--- src/rtl/keypad_scan.sv ---
// rtl/keypad_scan.sv - 4x4 matrix keypad scanner with debounced single-shot key events
// Drives one active-low column at a time and samples the synchronised rows on each scan tick.
module keypad_scan #(
   parameter int CLK_HZ         = 50000000,
   parameter int SCAN_HZ        = 400,
   parameter int DEBOUNCE_SCANS = 4
) (
   input  logic       CLK,
   input  logic       RST_n,
   input  logic [3:0] row,
   output logic [3:0] col,
   output logic       key_valid,
   output logic [3:0] key_code,
   output logic       key_down
);

   localparam int TICK_DIV = CLK_HZ / SCAN_HZ;
   localparam int TICK_W   = (TICK_DIV > 1) ? $clog2(TICK_DIV) : 1;
   localparam logic [TICK_W-1:0] TICK_LAST = TICK_W'(TICK_DIV - 1);
   localparam logic [3:0]        MATCH_N   = 4'(DEBOUNCE_SCANS);

   typedef enum logic [1:0] {
      IDLE     = 2'd0,
      DEBOUNCE = 2'd1,
      HELD     = 2'd2
   } state_t;

   logic [3:0]        row_meta_q;
   logic [3:0]        rs_q;
   logic [TICK_W-1:0] tick_cnt_q;
   logic [TICK_W-1:0] tick_cnt_d;
   logic              tick;

   state_t            state_q;
   logic [1:0]        col_idx_q;
   logic [1:0]        cand_col_q;
   logic [1:0]        cand_row_q;
   logic [3:0]        match_q;
   logic [3:0]        match_d;
   logic              key_valid_q;
   logic [3:0]        key_code_q;
   logic              key_down_q;

   logic              rs_single;
   logic [1:0]        rs_idx;
   logic [3:0]        cand_pat;

   // Rows are asynchronous to CLK; only the second flop is ever looked at.
   always_ff @(posedge CLK or negedge RST_n) begin
      if (!RST_n) begin
         row_meta_q <= 4'hF;
         rs_q       <= 4'hF;
      end else begin
         row_meta_q <= row;
         rs_q       <= row_meta_q;
      end
   end

   always_comb begin
      tick       = (tick_cnt_q == TICK_LAST);
      tick_cnt_d = tick ? '0 : tick_cnt_q + 1'b1;
   end

   always_ff @(posedge CLK or negedge RST_n) begin
      if (!RST_n) begin
         tick_cnt_q <= '0;
      end else begin
         tick_cnt_q <= tick_cnt_d;
      end
   end

   // Anything but exactly one low row (idle or ghosting) reads as "no key".
   always_comb begin
      rs_single = 1'b0;
      rs_idx    = 2'd0;
      case (rs_q)
         4'b1110: begin rs_single = 1'b1; rs_idx = 2'd0; end
         4'b1101: begin rs_single = 1'b1; rs_idx = 2'd1; end
         4'b1011: begin rs_single = 1'b1; rs_idx = 2'd2; end
         4'b0111: begin rs_single = 1'b1; rs_idx = 2'd3; end
         default: begin rs_single = 1'b0; rs_idx = 2'd0; end
      endcase
      cand_pat = ~(4'b0001 << cand_row_q);
      match_d  = match_q + 4'd1;
   end

   always_ff @(posedge CLK or negedge RST_n) begin
      if (!RST_n) begin
         state_q     <= IDLE;
         col_idx_q   <= 2'd0;
         cand_col_q  <= 2'd0;
         cand_row_q  <= 2'd0;
         match_q     <= 4'd0;
         key_valid_q <= 1'b0;
         key_code_q  <= 4'd0;
         key_down_q  <= 1'b0;
      end else begin
         key_valid_q <= 1'b0;
         if (tick) begin
            case (state_q)
               IDLE: begin
                  if (rs_single) begin
                     cand_col_q <= col_idx_q;
                     cand_row_q <= rs_idx;
                     match_q    <= 4'd0;
                     state_q    <= DEBOUNCE;
                  end else begin
                     col_idx_q <= col_idx_q + 2'd1;
                  end
               end
               DEBOUNCE: begin
                  if (rs_q == cand_pat) begin
                     if (match_d == MATCH_N) begin
                        key_code_q  <= {cand_col_q, cand_row_q};
                        key_valid_q <= 1'b1;
                        key_down_q  <= 1'b1;
                        match_q     <= 4'd0;
                        state_q     <= HELD;
                     end else begin
                        match_q <= match_d;
                     end
                  end else begin
                     state_q   <= IDLE;
                     col_idx_q <= col_idx_q + 2'd1;
                  end
               end
               HELD: begin
                  // Any low row restarts the release count, so a second key cannot sneak in.
                  if (rs_q == 4'hF) begin
                     if (match_d == MATCH_N) begin
                        key_down_q <= 1'b0;
                        match_q    <= 4'd0;
                        state_q    <= IDLE;
                        col_idx_q  <= cand_col_q + 2'd1;
                     end else begin
                        match_q <= match_d;
                     end
                  end else begin
                     match_q <= 4'd0;
                  end
               end
               default: begin
                  state_q <= IDLE;
                  match_q <= 4'd0;
               end
            endcase
         end
      end
   end

   assign col       = ~(4'b0001 << col_idx_q);
   assign key_valid = key_valid_q;
   assign key_code  = key_code_q;
   assign key_down  = key_down_q;

endmodule

--- config.mk ---
export PLATFORM = ihp-sg13g2
export DESIGN_NAME = keypad_scan
export DESIGN_NICKNAME = d
export VERILOG_FILES = /design/src/rtl/keypad_scan.sv
export SDC_FILE = /design/constraint.sdc
export NUM_CORES = 1
export LEC_CHECK = 0
export ABC_AREA = 1
export CORE_MARGIN = 20
export CORE_UTILIZATION = 60
export CTS_BUF_LIST = sg13g2_buf_4 sg13g2_buf_8
export CTS_CLUSTER_SIZE = 7
export DETAILED_ROUTE_END_ITERATION = 16
export DONT_BUFFER_PORTS = 1
export GPL_TIMING_DRIVEN = 0
export PLACE_DENSITY = 0.91
export SLEW_MARGIN = 40
export SYNTH_ARGS = -nofsm -noshare
export SYNTH_HDL_FRONTEND = slang
export SYNTH_SLANG_ARGS = --single-unit
--- constraint.sdc ---
create_clock -name CLK -period 2.85 [get_ports CLK]
set_input_delay 0.285 -clock CLK [delete_from_list [all_inputs] [get_ports CLK]]
set_output_delay 0.285 -clock CLK [all_outputs]
set_load 0.02 [all_outputs]
==> flow_metrics.env, run 1 <==
export IMPL_final_util_pct=68.4
export IMPL_syn_to_final_growth_pct=4.79
export IMPL_period_share_pct=57.8
export IMPL_holdWs_ps=113
export IMPL_synthDominantCellAreaShare_pct=58.5
export IMPL_grt_max_degree=44
export IMPL_metal2_usage_pct=12.4
export IMPL_cp_max_fo=5
export IMPL_root_buffer="buf_4"
export IMPL_ys_top_cells_by_count="dfrbpq_1, inv_1, nand2_1, nor2_1, o21ai_1"
export IMPL_relSlewSlack_pct=90.4
export IMPL_vias=1391
export IMPL_clock_latency_ps=220
export IMPL_fp_row_count=19
export IMPL_finalWorstPathRequiredPeriod_ps=1650
export IMPL_dr_wl_metal3_um=2050
export IMPL_wirelength_um=4580
export IMPL_seq_area_frac_synth_pct=58.5
export IMPL_status="completed"
export IMPL_ys_ff_latch=43
export IMPL_endpoint_kind="flip-flop"
export IMPL_cp_start_kind="flip-flop"
export IMPL_postSynthAreaPerCell_um2=16.4
export IMPL_route_metal4_wl_um=98
export IMPL_worst_pin_slew_ps=240
export IMPL_cts_tree="done"
export IMPL_synth_top_cells_by_area="dfrbpq_1, nand2_1, inv_1, o21ai_1, nor2_1"
export IMPL_cts_resized=0
export IMPL_synth_largest_area_cell="dfrbpq_1"
export IMPL_syn_area_um2=3600
export IMPL_critPathKind="flip-flop to flip-flop"
export IMPL_cp_arrival_ps=1750
export IMPL_portBuffers=0
export IMPL_grt_usage_pct=4.99
export IMPL_ir_drop_uv=1700
export IMPL_via_per_inst=5.92
export IMPL_yosysWarnings=1
export IMPL_cts_max_path_buffers=2
export IMPL_drt_pass1_iterations=4
export IMPL_core_um2=5520
export IMPL_cts_buffers=9
export IMPL_cts_htree_levels=3
export IMPL_wl_metal2_um=2440
export IMPL_dieArea_um2=13800
export IMPL_p_comb_share_pct=0.7
export IMPL_initial_core_util_pct=65.2
export IMPL_maxCapViolations=0
export IMPL_clkTransAtPathRegs_ps=40
export IMPL_cts_setup_buffers=0
export IMPL_rsz0062_at_grt="false"
export IMPL_use_metal3_pct=8.09
export IMPL_p_seq_share_pct=76.3
export IMPL_hp_class="primary input to flip-flop"
export IMPL_postCtsHoldBufs=0
export IMPL_drt_iter0_drc=87
export IMPL_p_sw_uw=130
export IMPL_dp_hpwl_um=3440
export IMPL_synth_main_ff_cell="dfrbpq_1"
export IMPL_max_freq_ghz=0.607
export IMPL_synth_distinct_cells=23
export IMPL_tap_cells=0
export IMPL_drive_gt1_share_pct=7.23
export IMPL_finalSetupViolCount=0
export IMPL_die_h_um=117
export IMPL_power_density_nw_per_um2=282
export IMPL_worst_path_largest_cell_delay_ps=240
export IMPL_fin_skew_ps=4.80
export IMPL_antenna_found_initial=0
export IMPL_postRouteAntennaNets=0
export IMPL_place_congestion=0.489
export IMPL_overflow=0
export IMPL_slew_violations=0
export IMPL_drv_fanout=0
export IMPL_syn_num_nets=225
export IMPL_required_ps=2950
export IMPL_top_usage_layer="Metal2"
export IMPL_grt_pass1_wl_um=7800
export IMPL_crit_top_cell="nor3_2"
export IMPL_p_leak_nw=127
export IMPL_switching_share_pct=12.2
export IMPL_intPower_uw=935
export IMPL_grt_use_metal4_pct=0
export IMPL_grt_pass1_vias=1374
export IMPL_wl_per_cell_um=19.5
export IMPL_clock_sinks=43
export IMPL_finalSetupTns_ps=0
export IMPL_crit_path_top_delay_cell="nand4_1"
export IMPL_cp_cell_sequence="nand2_2 -> nor3_2 -> nand4_1 -> nor3_2 -> nand4_1 -> nor3_2 -> and2_1 -> nor2_1 -> nor2_2"
export IMPL_power_share_clock_pct=23.0
export IMPL_hold_viol=0
export IMPL_diodes=0
export IMPL_io_pins=16
export IMPL_synthCells=219
export IMPL_synth_most_common_cell="dfrbpq_1"
export IMPL_die_x_um=117
export IMPL_drc=0
export IMPL_final_nets=238
area by class of cell:
class                      instances  area (µm²)
buffer                             2        16.3
clock buffer                       9         131
clock inverter                     5        27.2
fill                             251        1750
inverter                          39         214
multi-input combinational        135        1260
sequential                        43        2110
timing repair buffer               2        14.5
flip-flops by register name (all words and copies together) (netlist names):
register / flops
tick_cnt_q: 17
key_code: 4
match_q: 4
row_meta_q: 4
rs_q: 4
cand_col_q: 2
cand_row_q: 2
col_idx_q: 2
state_q: 2
key_down: 1
key_valid: 1
critical path, delay by kind of cell, from the launching register on:
kind             cells  cell delay, ps
AND/OR/NAND/NOR      9            1300
flip-flops           1             220
worst paths after layout:
check / start / endpoint / slack [ps] / depth (start not counted)
min reg2reg: row_meta_q[0] / rs_q[0] / 200 / 0
max: tick_cnt_q[0] / tick_cnt_q[15] / 1200 / 9
max reg2reg: tick_cnt_q[0] / tick_cnt_q[15] / 1200 / 9
max in group asynchronous: RST_n / tick_cnt_q[10] / 2660 / 0
min: row[3] / row_meta_q[3] / 110 / 1
min in group asynchronous: RST_n / cand_col_q[0] / 160 / 0
power by group through the flow:
stage / sequential, mW / combinational (mW) / clock, mW
2_1_floorplan: 0.822 / 0.00620 / 0
3_3_place_gp: 0.822 / 0.00700 / 0
3_5_place_dp: 0.822 / 0.00719 / 0
4_1_cts: 0.812 / 0.00721 / 0.252
5_1_grt: 0.811 / 0.00814 / 0.269
6_report: 0.812 / 0.00723 / 0.245
cell usage in the layout, fill, tap and decap left out, types with 2 or more instances in the layout:
master	Yosys	routed
xor2_1	2	2
buf_4	0	9
buf_1	1	3
o21ai_1	15	15
nor2b_1	2	2
nand4_1	6	6
a21oi_1	10	10
nor2_1	18	18
nor3_1	11	11
and2_1	2	2
dfrbpq_1	43	43
inv_1	38	43
nor4_1	3	3
nand3_1	10	10
a21o_1	2	2
xnor2_1	8	8
nor3_2	3	3
mux2_1	3	3
nand2_1	36	36
nand2_2	2	2
per-stage QoR:
stage | cells | area [µm²] | power (mW) | worst slack (ps)
2_1_floorplan | 219 | 3600 | 0.828 | 1450
3_3_place_gp | 219 | 3600 | 0.829 | 1280
3_5_place_dp | 221 | 3610 | 0.829 | 1220
4_1_cts | 235 | 3770 | 1.07 | 1210
5_1_grt | 235 | 3770 | 1.09 | 1020
6_report | 235 | 3770 | 1.06 | 1200
cell families after synthesis:
| family | Yosys count | synth area share [%] |
|---|---|---|
| AND/OR/NAND/NOR | 94 | 22.2 |
| XOR/XNOR | 10 | 4.03 |
| buffers and inverters | 41 | 6.40 |
| flip-flops | 43 | 58.5 |
| AO/OA/AOI/OAI | 28 | 7.31 |
| multiplexers | 3 | 1.51 |
routing by layer:
layer / part of all wire (%) / up-vias
Metal5: 0 / -
Metal4: 2.1 / 0
Metal3: 45 / 26
Metal2: 53 / 594
Metal1: - / 771
Note: power is estimated with default switching activity, not from simulation.
==> run 2: changes to the inputs <==
Settings changed: CORE_UTILIZATION 60 to 56, PLACE_DENSITY 0.91 to 0.89.
Clock period 2.85 ns to 1.4 ns, I/O delays scaled along.
==> run 2 against run 1 <==
Effect of this change:
- sequential power grew 100%
- wire length grew 23%
- worst setup slack got worse by 1300 ps
- critical endpoint is now tick_cnt_q[16]
- first-iteration DRC count up 59%
- fmax increased by 9.1%
- clock power rose by 110%
- via count is 14% higher
- non-clock buffer count rose by 31
- clock skew increased by 1.2 ps
- clock-buffer cell count unchanged
- hold slack got worse by 100 ps
- the run now ends with setup timing unresolved
- critical path depth up 2
==> flow_metrics.env, run 2 (same netlist as run 1, synthesis figures left out) <==
export IMPL_hp_class="primary input to asynchronous set/reset pin"
export IMPL_hold_viol=0
export IMPL_worst_pin_slew_ps=241
export IMPL_relSlewSlack_pct=90.4
export IMPL_ir_drop_uv=4120
export IMPL_cp_cell_sequence="nand2_2 -> nor3_2 -> buf_1 -> nand4_1 -> nor3_2 -> nand4_1 -> nor3_2 -> buf_2 -> nand2_2 -> nand2_1 -> nor2b_1"
export IMPL_switching_share_pct=13.0
export IMPL_cp_max_fo=3
export IMPL_p_leak_nw=143
export IMPL_worst_path_largest_cell_delay_ps=200
export IMPL_dp_hpwl_um=3350
export IMPL_tap_cells=0
export IMPL_route_metal4_wl_um=305
export IMPL_r2r_start="tick_cnt_q[1]"
export IMPL_r2r_setup_slack_ps=-110
export IMPL_fin_skew_ps=6.05
export IMPL_drive_gt1_share_pct=13.5
export IMPL_place_congestion=0.486
export IMPL_final_cell_area_um2=4130
export IMPL_antenna_found_initial=0
export IMPL_cts_tree="done"
export IMPL_grt_pass1_vias=1497
export IMPL_io_pins=16
export IMPL_status="finished, violations left"
export IMPL_core_um2=6020
export IMPL_maxCapViolations=0
export IMPL_critPathKind="flip-flop to flip-flop"
export IMPL_vias=1588
export IMPL_finalWorstPathRequiredPeriod_ps=1510
export IMPL_crit_top_cell="nor3_2"
export IMPL_required_ps=1500
export IMPL_fp_row_count=20
export IMPL_clkTransAtPathRegs_ps=50
export IMPL_nFillCells=276
export IMPL_cts_buffers=9
export IMPL_clock_sinks=43
export IMPL_drt_iter0_drc=138
export IMPL_r2r_cells=11
export IMPL_top_register="tick_cnt_q"
export IMPL_portBuffers=0
export IMPL_fin_ws_ps=-109
export IMPL_slew_violations=0
export IMPL_p_comb_share_pct=1.2
export IMPL_postRouteAntennaNets=0
export IMPL_max_freq_ghz=0.663
export IMPL_period_share_pct=108
export IMPL_p_seq_share_pct=75.2
export IMPL_crit_family="simple AND/OR/NAND/NOR gates"
export IMPL_overflow=0
export IMPL_layout_common_cells="inv_1, dfrbpq_1, nand2_1"
export IMPL_largest_reg_flops=17
export IMPL_grt_max_degree=44
export IMPL_cp_start_kind="flip-flop"
export IMPL_place_area_um2=3610
export IMPL_grt_pass1_wl_um=8830
export IMPL_power_share_clock_pct=23.5
export IMPL_cts_max_path_buffers=2
export IMPL_finalSetupTns_ps=-224
export IMPL_dr_wl_metal3_um=2340
export IMPL_root_buffer="buf_4"
export IMPL_die_h_um=120
export IMPL_intPower_mw=1.91
export IMPL_diodes=0
export IMPL_finalSetupViolCount=4
export IMPL_grt_usage_pct=5.65
export IMPL_wl_per_cell_um=21.2
export IMPL_holdWs_ps=9.01
export IMPL_clock_latency_ps=230
export IMPL_drc=0
export IMPL_die_x_um=120
export IMPL_drt_pass1_iterations=4
export IMPL_wl_metal2_um=3010
export IMPL_crit_buf_inv=2
export IMPL_p_sw_uw=287
export IMPL_rsz0062_at_grt="true"
export IMPL_drv_fanout=0
export IMPL_cts_htree_levels=3
export IMPL_cp_arrival_ps=1610
export IMPL_violations="setup timing"
export IMPL_via_per_inst=5.97
export IMPL_syn_to_final_growth_pct=14.7
export IMPL_crit_path_top_delay_cell="dfrbpq_2"
export IMPL_dieArea_um2=14400
export IMPL_r2r_end="tick_cnt_q[16]"
export IMPL_ff_latch_area_um2=2110
export IMPL_endpoint_kind="flip-flop"
export IMPL_power_density_nw_per_um2=533
export IMPL_final_common_cell="inv_1"
export IMPL_final_nets=269
export IMPL_multi_input_area_um2=1290
export IMPL_wirelength_um=5650
export IMPL_initial_core_util_pct=59.7
run 2: cell count changes in the layout (fill, tap and decap cells not counted), moves of 3 or more:
cell	previous run	this run
dfrbpq_2	0	3
buf_2	1	6
dfrbpq_1	43	40
buf_1	3	20
dlygate4sd3_1	0	6
run 2: worst max-delay path by stage:
stage | startpoint | end | cells after the start
2_1_floorplan | tick_cnt_q[0] | tick_cnt_q[15] | 9
6_report | tick_cnt_q[1] | tick_cnt_q[16] | 11
4_1_cts | tick_cnt_q[1] | tick_cnt_q[16] | 10
3_5_place_dp | tick_cnt_q[0] | tick_cnt_q[15] | 9
5_1_grt | tick_cnt_q[3] | tick_cnt_q[16] | 11
3_3_place_gp | tick_cnt_q[0] | tick_cnt_q[15] | 9
run 2: per-stage QoR:
stage	worst slack, ps	power, mW	std cells	util (%)
global placement	-176	1.69	219	59.7
detailed placement	-225	1.69	221	60.0
CTS	-6.37	2.20	265	67.1
floorplan	-3.15	1.69	219	-
global route	-251	2.26	266	68.5
finish	-109	2.20	266	68.5
run 2: worst reg2reg max path, stage delays in order, from the launching register on:
cell and delay, ps:
dfrbpq_2 200, nand2_2 80, nor3_2 110, buf_1 100, nand4_1 150, nor3_2 120, nand4_1 170, nor3_2 140
buf_2 120, nand2_2 50, nand2_1 50, nor2b_1 100
run 2: final cells by class:
cell class                 instances  share of cell area [%]
inverter                          39                    5.27
clock buffer                       9                    3.16
buffer                             2                   0.527
sequential                        43                    51.2
clock inverter                     5                   0.659
timing repair buffer              33                    7.96
multi-input combinational        135                    31.3
run 2: power by group through the flow:
stage               clock, mW  sequential, mW  combinational, mW
floorplan                   0            1.67             0.0126
CTS                     0.527            1.65             0.0215
detailed placement          0            1.67             0.0147
global placement            0            1.67             0.0143
global route            0.575            1.65             0.0296
finish                  0.518            1.65             0.0270
run 2: metal layers:
metal	GRT usage, %	share of wire, %
Metal5	0	0
Metal4	0.167	5.4
Metal3	7.99	41
Metal2	15.4	53
run 2: timing repair:
item,4_1_cts,5_1_grt
setup buffers,26,6
hold buffers,4,2
gates resized for setup,6,15
pin swaps,9,6
hold endpoints to repair,4,6
setup endpoints to repair,14,24
